## config.mk

```make
export PLATFORM = asap7
export DESIGN_NAME = req_order_queue
export DESIGN_NICKNAME = d
export VERILOG_FILES = /design/src/rtl/req_order_queue.sv
export SDC_FILE = /design/constraint.sdc
export NUM_CORES = 1
export LEC_CHECK = 0
export ABC_AREA = 1
export BUFFER_PORTS_ARGS = -buffer_cell BUFx2_ASAP7_75t_R
export CORE_MARGIN = 1.2
export CORE_UTILIZATION = 55
export CORNER = TC
export CTS_BUF_LIST = BUFx8_ASAP7_75t_R BUFx16f_ASAP7_75t_R
export CTS_CLUSTER_DIAMETER = 20
export CTS_CLUSTER_SIZE = 14
export DETAILED_ROUTE_END_ITERATION = 16
export MAX_ROUTING_LAYER = M5
export PLACE_DENSITY = 0.82
export SYNTH_ARGS = -nofsm -noshare
export SYNTH_HDL_FRONTEND = slang
export SYNTH_SLANG_ARGS = --single-unit
export TNS_END_PERCENT = 100
```

## constraint.sdc

```tcl
# times in ps, capacitances in fF
create_clock -name clk -period 600 [get_ports clk]
set_clock_uncertainty 10 [all_clocks]
set_input_delay 90 -clock clk [delete_from_list [all_inputs] [get_ports clk]]
set_output_delay 90 -clock clk [all_outputs]
set_load 10 [all_outputs]
```

## src/rtl/req_order_queue.sv

```systemverilog
// First-come-first-served ordering queue in front of the 4-requester grant arbiter.
// Optional macro REQ_WITHDRAW_EN drops queued entries whose raw request falls low.
module req_order_queue (
    input  logic       clk,
    input  logic       resetn,
    input  logic [3:0] raw_req,
    input  logic       pop,
    output logic       head_valid,
    output logic [1:0] head_id,
    output logic [3:0] head_req,
    output logic [3:0] pending,
    output logic [2:0] count
);

    logic [3:0] prev_req;
    logic [1:0] slot [4];

    logic [3:0] arr;
    logic [1:0] nxt_slot [4];
    logic [2:0] nxt_count;
    logic [3:0] nxt_pending;
`ifdef REQ_WITHDRAW_EN
    logic [1:0] pre_slot [4];
    logic [2:0] pre_count;
`endif

    // NOTE: every variable gets a default at the top of always_comb so no path leaves it unassigned (no latches).
    always_comb begin
        // Arrivals are qualified against the pre-update pending set, so a
        // requester popped on this same edge cannot re-enter.
        arr       = raw_req & ~prev_req & ~pending;
        nxt_slot  = slot;
        nxt_count = count;

        if (pop && (count != 3'd0)) begin
            for (int k = 0; k < 3; k++) begin
                nxt_slot[k] = nxt_slot[k+1];
            end
            nxt_slot[3] = 2'b00;
            nxt_count   = nxt_count - 3'd1;
        end

`ifdef REQ_WITHDRAW_EN
        pre_slot  = nxt_slot;
        pre_count = nxt_count;
        nxt_count = 3'd0;
        for (int k = 0; k < 4; k++) begin
            nxt_slot[k] = 2'b00;
        end
        for (int k = 0; k < 4; k++) begin
            if ((3'(k) < pre_count) && raw_req[pre_slot[k]]) begin
                nxt_slot[nxt_count[1:0]] = pre_slot[k];
                nxt_count                = nxt_count + 3'd1;
            end
        end
`endif

        for (int i = 0; i < 4; i++) begin
            if (arr[i] && (nxt_count < 3'd4)) begin
                nxt_slot[nxt_count[1:0]] = 2'(i);
                nxt_count                = nxt_count + 3'd1;
            end
        end

        nxt_pending = 4'b0000;
        for (int k = 0; k < 4; k++) begin
            if (3'(k) < nxt_count) begin
                nxt_pending[nxt_slot[k]] = 1'b1;
            end
        end
    end

    // NOTE: sequential state uses non-blocking assignments only.
    // NOTE: the slot array is small and must read 0 when unused, so it is reset like any other register.
    always_ff @(posedge clk or negedge resetn) begin
        if (!resetn) begin
            prev_req <= 4'b0000;
            pending  <= 4'b0000;
            count    <= 3'd0;
            for (int k = 0; k < 4; k++) begin
                slot[k] <= 2'b00;
            end
        end else begin
            prev_req <= raw_req;
            pending  <= nxt_pending;
            count    <= nxt_count;
            for (int k = 0; k < 4; k++) begin
                slot[k] <= nxt_slot[k];
            end
        end
    end

    // Unused slots hold 0, so slot[0] already reads 0 when the queue is empty.
    assign head_valid = (count != 3'd0);
    assign head_id    = slot[0];
    assign head_req   = head_valid ? (4'b0001 << slot[0]) : 4'b0000;

endmodule

```

### Word level (Yosys, flattened, before mapping)

Cells that the tools add are included.

* register bits after elaboration: 19
* input bits: 7
* output and inout bits: 14
* logic and storage cells: 102

* $add $sub $neg: 5
* $lt $le $gt $ge: 24
* shift-type cells: 1
* mux-type cells: 31
* bitwise gates (word level): 20
* reductions and logical operators: 14

Operators by type and width (number)
* 2-to-1 mux 8 bit: 5
* 2-to-1 mux 4 bit: 5
* OR 4 bit: 5
* bitwise AND 4 bit: 4
* demux 2 bit (select 2 bit): 4
* NOT 4 bit: 4
* 2-to-1 mux 3 bit: 5
* logical AND 1 bit: 13
* adder 3 x 1 -> 3 bit, second input constant: 4
* greater-or-equal comparator 3 bit, second input constant: 4
* less-than comparator 2 x 3 -> 1 bit, second input constant: 4
* less-than comparator 3 x 1 -> 1 bit, second input constant: 4
* less-than comparator 3 bit, second input constant: 4
* NOT 2 -> 3 bit: 4
* bitwise AND 8 bit: 1
* demux 1 bit (select 2 bit): 4
* greater-or-equal comparator 2 x 1 -> 1 bit, second input constant: 4
* 2-to-1 mux 2 bit: 4
* NOT 8 bit: 1
* OR 8 bit: 1
* less-than comparator 1 x 3 -> 1 bit, first input constant: 2
* less-than comparator 2 x 3 -> 1 bit, first input constant: 2
* 2-to-1 mux 1 bit: 4
* left shift 1 x 2 -> 4 bit, first input constant: 1
* other kinds (2): 2

### Logic depth before layout (Yosys ltp)

Gate-level depths: netlist of run 1.

* depth after elaboration: 30
* gate-level depth with buffers: 18
* gate-level depth less buffers: 16

### Worst setup path after synthesis of run 1

OpenSTA, ideal clock, no wires.

* path type: reg2reg
* start point: register count[0]
* end point: register pending[1]
* library setup time: 27.0 ps
* arrival: 454.2 ps
* required time: 563.0 ps
* path slack: 108.8 ps
* stages on the path, launching flop included: 17
* buffers on the path: 1
* period minus slack after synthesis: 491.2 ps
* cells stage by stage: DFFASRHQNx1 -> INVx2 -> AOI211x1 -> NOR2x1 -> NOR2x1 -> AOI21x1 -> OAI21x1 -> NOR2x2 -> AOI21x1 -> BUFx6f -> NAND2x2 -> NOR2x2 -> NAND2x2 -> NAND2x2 -> NOR2x2 -> NAND2x1 -> NAND3x1

RTL lines
* start: declaration: line 12 `output logic [2:0] count`
* start signal: assignment: line 86 `count <= nxt_count;`
* end signal: assignment: line 85 `pending <= nxt_pending;`
* end: declaration: line 11 `output logic [3:0] pending,`

==> results.cfg, run 1 <==
[status]
status = completed

[placed_design]
gp_congestion = 0.620
dp.cells = 282
post_dp_cell_area_um2 = 29.0
port_buffers = 20
place_ws_ps = 49.2
dp_hpwl_um = 388

[critical_path]
cp_slowest_stage_delay_ps = 82
path_max_fanout = 9
crit_buf_inv = 1
path_class = reg2reg
arrival_ps = 545
cp.required_ps = 616
cp_cell_sequence = NAND2x1 -> INVx1 -> NAND3x1 -> OAI21x1 -> AOI21x1 -> OAI21x1 -> NOR2x2 -> AOI21x1 -> NAND2x2 -> NOR2x2 -> NAND2x2 -> NAND2x2 -> NOR2x2 -> NAND2x1 -> NAND3x1
cpMaxStageDelayCell = DFFASRHQNx1
worstSetupStartpointType = flop
endpoint_kind = flop
cp_top_family = simple AND/OR/NAND/NOR gates
path_depth = 15
r2r_cells = 15

[drt]
route.detailed.drc = 0
routed_wl_um = 483
route.vias.total = 1807
routedLengthm2_um = 187
drtPass1Iterations = 2
drt-wirelength-per-cell_um = 1.69
viasPerCell = 6.32
drt_iter0_drc = 21
wl_m3_um = 251
dr_wl_m4_um = 34
ant_nets = 0

[timing]
fin_crit_sh_pct = 88.2
finalHoldViolCount = 0
fin_ws_ps = 70.9
hold_slack_ps = 37.9
fmax_mhz = 1890
grt_setup_unrepaired = no
fin_setup_tns_ps = 0
setup_viol = 0
fin_crit_ps = 529
tightest_slew_ps = 112
max_slew_margin_pct = 65.1
drv_slew = 0

[clock_tree]
cts_resized = 0
post-cts-setup-buffer-count = 0
cts_tree = done
h-tree-depth = 1
clk_latency_ps = 45
clkTransAtPathRegs_ps = 15
cts_buffers = 3
cts_root_buf = BUFx8
cts_buffer_depth = 2
cts_hold_buf = 0
cts_sinks = 19

[cells_and_area]
layout_commonest_cell = INVx1
drive_above_1_share_pct = 24.4
area_growth_pct = 14.1
fin_cells = 286
num_antenna_cells = 0
layout_common_cells = INVx1 (28), NAND2x1 (23), NOR2x1 (20), BUFx2 (20)
fin_area_um2 = 29.6
fin_nets = 246
utilization_pct = 67.1
fillCellCount = 228

[pwr]
powerDensity_nw_per_um2 = 14900
leakage_nw = 19.1
power_mw = 0.440
irDropWorstVdd_uv = 2820

[floorplanning]
num_rows = 24
die_w_um = 9.27
ios = 21
initial_core_util_pct = 58.8
die_area_um2 = 85.9
core_um2 = 44.1
die_y_um = 9.27

[synth]
synthCells = 202
syn_area_um2 = 25.9
synth_warnings = 1
synthXorXnorAreaFrac_pct = 2.47
synth_seq_area_share_pct = 27.8
synth_seq_cells = 19
synth_fa_ha_area_share_pct = 0
synthDistinctLibCells = 29
synthSimpleGateAreaFrac_pct = 44.6
avgSynthCellArea_um2 = 0.128
synth_comb_area_leader = simple AND/OR/NAND/NOR gates
synth_compound_area_share_pct = 16.5

[grt]
grt-ovfl-total = 0
grt_pass1_wl_um = 791
grt.total_usage_pct = 9.17
grt_max_degree = 20
first_global_vias = 1628

[min_path]
hold_path.class = in2reg
hold_depth = 1

[flow_run]
max-cap-violations = 0
==> cells in the mapped netlist (all sizes together) <==
library cell  count  share of area [%]
BUF               6                2.2
AOI22             2                1.1
TIEHI             1               0.17
AND3             13                4.4
NAND2            32                 13
OR3               1               0.34
DFFASRHQN        19                 28
AOI211            2                1.3
NOR2             24                9.0
AND2              5                1.9
NOR3              4                2.5
AO221             1               0.56
XOR2              4                2.5
INV              34                6.2
OR5               1               0.45
OAI21            15                6.7
OA21              4                1.6
AOI21             7                3.1
OR2               1               0.34
AO21              6                2.0
NAND3            20                 13
==> path summary, 6_finish.rpt <==
check / from / end / slack (ps)
worst max-delay path: count[1]$_DFF_PN0_ / pending[1]$_DFF_PN0_ / 71
worst min-delay path: raw_req[1] / prev_req[1]$_DFF_PN0_ / 38
worst max register to register: count[1]$_DFF_PN0_ / pending[1]$_DFF_PN0_ / 71
worst min register to register: slot[5]$_DFF_PN0_ / slot[5]$_DFF_PN0_ / 90
max in group asynchronous: resetn / pending[3]$_DFF_PN0_ / 515
min in group asynchronous: resetn / prev_req[0]$_DFF_PN0_ / 42
==> where the power goes <==
part,leakage (nW),internal (mW),switching [mW],total [mW]
clock,0.767,0.0174,0.0124,0.0299
combinational,15.0,0.102,0.235,0.337
sequential,3.30,0.0593,0.0139,0.0733
==> area by class of cell <==
cell class | instances | area, um^2 | area share (%)
tap | 48 | 1.40 | 4.73
clock inverter | 1 | 0.0583 | 0.197
tie | 19 | 0.831 | 2.81
sequential | 19 | 7.20 | 24.3
clock buffer | 3 | 0.525 | 1.77
timing repair buffer | 20 | 1.46 | 4.93
multi-input combinational | 142 | 16.5 | 55.7
inverter | 34 | 1.62 | 5.47
==> sequential cells by signal, summed over array words and instances, names as in the netlist <==
signal / flops
head_id: 2
pending: 4
slot: 6
count: 3
prev_req: 4
==> cells by family (layout without fill, tap and decap cells) <==
kind of cell,after synthesis,count (layout)
AO/OA/AOI/OAI,37,37
buffers and inverters,40,58
XOR/XNOR,4,4
other,1,19
flip-flops,19,19
AND/OR/NAND/NOR,101,101
==> metal layers <==
layer / GRT usage [%] / vias up / share of wire, %
M1: - / 700 / -
M2: 15.8 / 991 / 39
M3: 15.5 / 102 / 52
M4: 1.27 / 14 / 7.0
M5: 1.07 / 0 / 1.9
M6: - / 0 / 0
M7: - / - / 0
No activity file was read; power rests on OpenSTA's default activity.
==> run 2: changes to the inputs <==
--- a/config.mk
+++ b/config.mk
@@ -5,7 +5,7 @@
 export SDC_FILE = /design/constraint.sdc
 export NUM_CORES = 1
 export LEC_CHECK = 0
-export ABC_AREA = 1
+export ABC_AREA = 0
 export BUFFER_PORTS_ARGS = -buffer_cell BUFx2_ASAP7_75t_R
 export CORE_MARGIN = 1.2
 export CORE_UTILIZATION = 55
==> run 2 against run 1 <==
Effect of this change: setup slack better by 100 ps; synthesized cell count is 10% higher; final area is 4.1% higher; via count is 24% higher; register-to-register slack better by 100 ps; sequential power is 4.6% higher; largest cell class unchanged; flip-flop and latch count stayed put; wire length is 28% higher; clock power is 3% higher; global-route usage is 1.8 points higher.
==> results.cfg, run 2 <==
[status]
status = completed

[drt]
route.vias.total = 2247
routed_wl_um = 617
ant_nets = 0
drtPass1Iterations = 4
drt-wirelength-per-cell_um = 2.05
viasPerCell = 7.47
route.detailed.drc = 0
drt_iter0_drc = 33

[critical_path]
timing.rr.end = pending[2]$_DFF_PN0_
rr_startpoint = count[0]$_DFF_PN0_
cpMaxStageDelayCell = DFFASRHQNx1
cp.required_ps = 630
cp_top_family = compound AO/OA/AOI/OAI gates
r2r_cells = 9
arrival_ps = 455
r2r_slack_ps = 174
cp_slowest_stage_delay_ps = 98
worstSetupStartpointType = flop
path_class = reg2reg
endpoint_kind = flop
crit_buf_inv = 1
cp_common_cell = OA21x2
cp_cell_sequence = AND2x4 -> AO21x1 -> OA21x2 -> AO31x2 -> OA21x2 -> OA31x2 -> INVx3 -> OA211x2 -> OR4x1
path_max_fanout = 10

[clock_tree]
cts_tree = done
clk_latency_ps = 45
cts_root_buf = BUFx8
cts_resized = 0
clkTransAtPathRegs_ps = 16
cts_buffer_depth = 2
cts_sinks = 19
h-tree-depth = 1
post-cts-setup-buffer-count = 0
cts_buffers = 3
cts_hold_buf = 0

[cells_and_area]
top_register = slot
top_regs = slot x6, pending x4, prev_req x4
multi_input_area_um2 = 18.5
drive_above_1_share_pct = 34.3
num_antenna_cells = 0
utilization_pct = 64.5
layout_common_cells = NAND2x1 (24), AND3x1 (20), BUFx2 (20)
layout_commonest_cell = NAND2x1
regArea_um2 = 7.20
fin_nets = 259
area_growth_pct = 9.66
largest_register_ffs = 6
fillCellCount = 258

[placed_design]
gp_congestion = 0.628
place_ws_ps = 156
dp_hpwl_um = 474
port_buffers = 20

[floorplanning]
num_rows = 25
die_w_um = 9.55
ios = 21
core_um2 = 47.7
die_y_um = 9.55
initial_core_util_pct = 58.8
die_area_um2 = 91.1

[timing]
max_slew_margin_pct = 67.8
grt_setup_unrepaired = no
tightest_slew_ps = 103
fin_crit_sh_pct = 70.9
fin_setup_tns_ps = 0
fin_crit_ps = 426
hold_slack_ps = 36.8
finalHoldViolCount = 0
drv_slew = 0
setup_viol = 0
fmax_mhz = 2350
fin_ws_ps = 174

[synth]
syn_area_um2 = 28.1
netlist_top_cells_area = DFFASRHQNx1 (26%), NAND2x1 (7.5%), AND3x1 (6.2%), AND2x2 (4.7%), AO21x1 (4.7%)
synth_warnings = 1
synthCells = 223
synth.most_common_cell = NAND2x1
synth_seq_area_share_pct = 25.6
synth_top_cell_by_area = DFFASRHQNx1
avgSynthCellArea_um2 = 0.126
synth_seq_cells = 19
synth.top_cell.area_share_pct = 25.6
synth_commonest_cells = NAND2x1 (24), AND3x1 (20), DFFASRHQNx1 (19), AND2x2 (15), AO21x1 (15)
yosys_most_used_dff = DFFASRHQNx1
synthDistinctLibCells = 39
ys_async_sr_fraction_pct = 100

[min_path]
min_to = prev_req[3]$_DFF_PN0_
min_from = raw_req[3]
hold_depth = 1
hold_path.class = in2reg

[grt]
grt_max_degree = 20
grt-ovfl-total = 0
first_global_vias = 1957
grt_pass1_wl_um = 971
grt.total_usage_pct = 11.0

[pwr]
powerDensity_nw_per_um2 = 13700
irDropWorstVdd_uv = 2700
leakage_nw = 21.6

[flow_run]
max-cap-violations = 0
[run 2: cells by family after synthesis]
logic type                 synth area share, %
DFF                                       25.6
buffers and inverters                     8.31
AOI/OAI and AO/OA                         28.7
other                                    0.156
xor gates and xnor gates                  2.34
adders and majority gates                0.467
and+or+nand+nor                           34.4
[run 2: per-layer routing]
metal  vias to the layer above  wire length (um)  GRT usage (%)
M4                          21                83           2.15
M3                         196               304           17.3
M6                           0                 0              -
M5                           0                14           1.19
M1                         842                 -              -
M2                        1188               214           20.2
M7                           -                 0              -
[run 2: worst max-delay path by stage]
stage | to | cells past startpoint | start | slack [ps]
2_1_floorplan | pending[0]$_DFF_PN0_ | 9 | count[2]$_DFF_PN0_ | 208
3_3_place_gp | pending[2]$_DFF_PN0_ | 10 | pop | 158
3_5_place_dp | pending[2]$_DFF_PN0_ | 10 | pop | 156
4_1_cts | pending[2]$_DFF_PN0_ | 9 | count[0]$_DFF_PN0_ | 179
5_1_grt | pending[2]$_DFF_PN0_ | 9 | count[0]$_DFF_PN0_ | 168
6_report | pending[2]$_DFF_PN0_ | 9 | count[0]$_DFF_PN0_ | 174
[run 2: worst register-to-register path, delay by kind of cell, from the launching register on]
family	cells	stage delay (ps)
compound gates	6	227
buf+inv	1	10
flops	1	98
simple gates	2	76
[run 2: area by class of cell]
class                   count  area share (%)
clock buffers               3            1.70
clock inverters             1           0.189
inverters                  16            2.46
multi-input cells         173            60.1
flip-flops and latches     19            23.4
well taps                  50            4.73
tie cells                  19            2.70
repair buffers             20            4.73
[run 2: stage by stage]
stage / cells / power [mW] / area (um^2)
floorplan: 241 / 0.364 / 28.9
global placement: 297 / 0.384 / 30.2
detailed placement: 297 / 0.386 / 30.2
CTS: 301 / 0.418 / 30.8
global route: 301 / 0.433 / 30.8
finish: 301 / 0.421 / 30.8
[run 2: where the power goes]
part	leakage, nW	internal [mW]	switching (mW)
logic	17.5	0.121	0.193
clock network	0.767	0.0175	0.0134
registers	3.26	0.0575	0.0192
==> run 3: changes to the inputs <==
--- a/config.mk
+++ b/config.mk
@@ -8,14 +8,14 @@
 export ABC_AREA = 0
 export BUFFER_PORTS_ARGS = -buffer_cell BUFx2_ASAP7_75t_R
 export CORE_MARGIN = 1.2
-export CORE_UTILIZATION = 55
+export CORE_UTILIZATION = 54
 export CORNER = TC
 export CTS_BUF_LIST = BUFx8_ASAP7_75t_R BUFx16f_ASAP7_75t_R
 export CTS_CLUSTER_DIAMETER = 20
 export CTS_CLUSTER_SIZE = 14
 export DETAILED_ROUTE_END_ITERATION = 16
 export MAX_ROUTING_LAYER = M5
-export PLACE_DENSITY = 0.82
+export PLACE_DENSITY = 0.83
 export SYNTH_ARGS = -nofsm -noshare
 export SYNTH_HDL_FRONTEND = slang
 export SYNTH_SLANG_ARGS = --single-unit
==> constraint.sdc (replaced) <==
# times in ps, capacitances in fF
create_clock -name clk -period 376 [get_ports clk]
set_clock_uncertainty 10 [all_clocks]
set_input_delay 56.4 -clock clk [delete_from_list [all_inputs] [get_ports clk]]
set_output_delay 56.4 -clock clk [all_outputs]
set_load 10 [all_outputs]
==> run 3 against run 2 <==
Effect of this change: sequential power is 43% higher; register-to-register slack worse by 170 ps; non-clock buffer count is 57 higher; flip-flop and latch count stayed put; worst hold slack worse by 34 ps; critical endpoint is now pending[3]$_DFF_PN0_.
==> results.cfg, run 3 (synthesized netlist as in run 2, its figures left out) <==
[status]
status = completed

[timing]
hold_slack_ps = 2.88
fin_crit_ps = 375
grt_setup_unrepaired = yes
fin_setup_tns_ps = 0
drv_slew = 0
fmax_mhz = 2670
max_slew_margin_pct = 71.7
fin_crit_sh_pct = 99.7
finalHoldViolCount = 0
tightest_slew_ps = 90.5
setup_viol = 0

[clock_tree]
clkTransAtPathRegs_ps = 16
h-tree-depth = 1
cts_buffers = 3
cts_sinks = 19
clk_latency_ps = 45
cts_tree = done
cts_hold_buf = 0
cts_buffer_depth = 2
cts_root_buf = BUFx8

[min_path]
hold_path.class = in2reg

[drt]
drtPass1Iterations = 4
drt-wirelength-per-cell_um = 1.98
drt_iter0_drc = 77
route.vias.total = 2586
ant_nets = 0
route.detailed.drc = 0
viasPerCell = 7.18
routed_wl_um = 711

[placed_design]
gp_congestion = 0.735
port_buffers = 20
dp.cells = 345
dp_hpwl_um = 541
post_dp_cell_area_um2 = 34.7

[cells_and_area]
num_antenna_cells = 0
area_growth_pct = 31.0
layout_commonest_cell = BUFx3
fin_area_um2 = 36.8
largest_register_ffs = 6
fin_cells = 360
top_register = slot
layout_common_cells = BUFx3 (51), NAND2x1 (23), BUFx2 (20)
drive_above_1_share_pct = 49.7
top_regs = slot x6, pending x4, prev_req x4
fin_nets = 316

[floorplanning]
initial_core_util_pct = 56.1
num_rows = 26
die_y_um = 9.61
die_w_um = 9.61
die_area_um2 = 92.4
ios = 21
core_um2 = 50.0

[pwr]
powerDensity_nw_per_um2 = 21900
leakage_nw = 31.1
irDropWorstVdd_uv = 3870

[critical_path]
worstSetupEndpoint = pending[3]$_DFF_PN0_
path_max_fanout = 7
endpoint_kind = flop
r2r_slack_ps = 0.9
worstSetupStartpointType = flop
arrival_ps = 406
path_class = reg2reg
r2r_cells = 11
worstSetupStartpoint = count[1]$_DFF_PN0_
rr_startpoint = count[1]$_DFF_PN0_
cp.required_ps = 407
timing.rr.end = pending[3]$_DFF_PN0_

[grt]
grt_pass1_wl_mm = 1.10
first_global_vias = 2273
grt-ovfl-total = 0
grt.total_usage_pct = 12.5
grt_max_degree = 20

[flow_run]
max-cap-violations = 0
## run 3: cell types whose count changed in the layout (fill, tap and decap cells not counted), sizes merged
cell	previous run	this run
BUF	23	80
## run 3: worst min-delay path by stage
stage | start | end | cells past startpoint
6_report | raw_req[3] | prev_req[3]$_DFF_PN0_ | 1
5_1_grt | raw_req[3] | prev_req[3]$_DFF_PN0_ | 1
4_1_cts | raw_req[3] | prev_req[3]$_DFF_PN0_ | 1
3_5_place_dp | raw_req[3] | prev_req[3]$_DFF_PN0_ | 1
3_3_place_gp | raw_req[3] | prev_req[3]$_DFF_PN0_ | 1
2_1_floorplan | resetn | count[0]$_DFF_PN0_ | 0
## run 3: worst max-delay path, stage by stage (launching register included)
cell and delay (ps):
DFFASRHQNx1 72, BUFx6f 31, AND3x4 31, OR2x6 30, BUFx6f 19, AND2x4 20
OA211x2 41, BUFx6f 20, AOI21x1 17, NOR2x1 14, OA21x2 25, OR4x1 38
## run 3: layer usage
layer	wire length [um]	share of wire, %	GRT usage (%)
M2	228	32	21.4
M3	375	53	20.7
M4	86	12	1.68
M5	21	3.0	2.12
M6	0	0	-
M7	0	0	-
## run 3: stage by stage
stage,worst slack (ps),power (mW),util [%]
after floorplan,0.119,0.583,-
after global placement,-4.49,0.705,69.3
after detailed placement,-9.04,0.712,69.3
after CTS,-0.726,0.777,71.9
after global routing,-5.77,0.827,73.5
final,0.943,0.805,73.5
## run 3: repair_timing
| action | in CTS | in global routing |
|---|---|---|
| gates resized for setup | 7 | 7 |
| endpoints found under the setup margin | 3 | 4 |
| pin swaps | 6 | 14 |
| setup buffers | 4 | 7 |
## run 3: area by class of cell
type | count | area [um^2]
Clock buffer | 3 | 0.525
Clock inverter | 1 | 0.0583
Fill cell | 254 | 13.3
Inverter | 16 | 0.831
Multi-Input combinational cell | 173 | 19.0
Sequential cell | 19 | 7.20
Tap cell | 52 | 1.52
Tie cell | 19 | 0.831
Timing Repair Buffer | 77 | 6.79
## run 3: where the power goes
group          total [mW]  switching, mW  internal (mW)  leakage (nW)
clock              0.0490         0.0211         0.0279         0.767
sequential          0.110         0.0185         0.0917          3.26
combinational       0.646          0.353          0.293          27.1
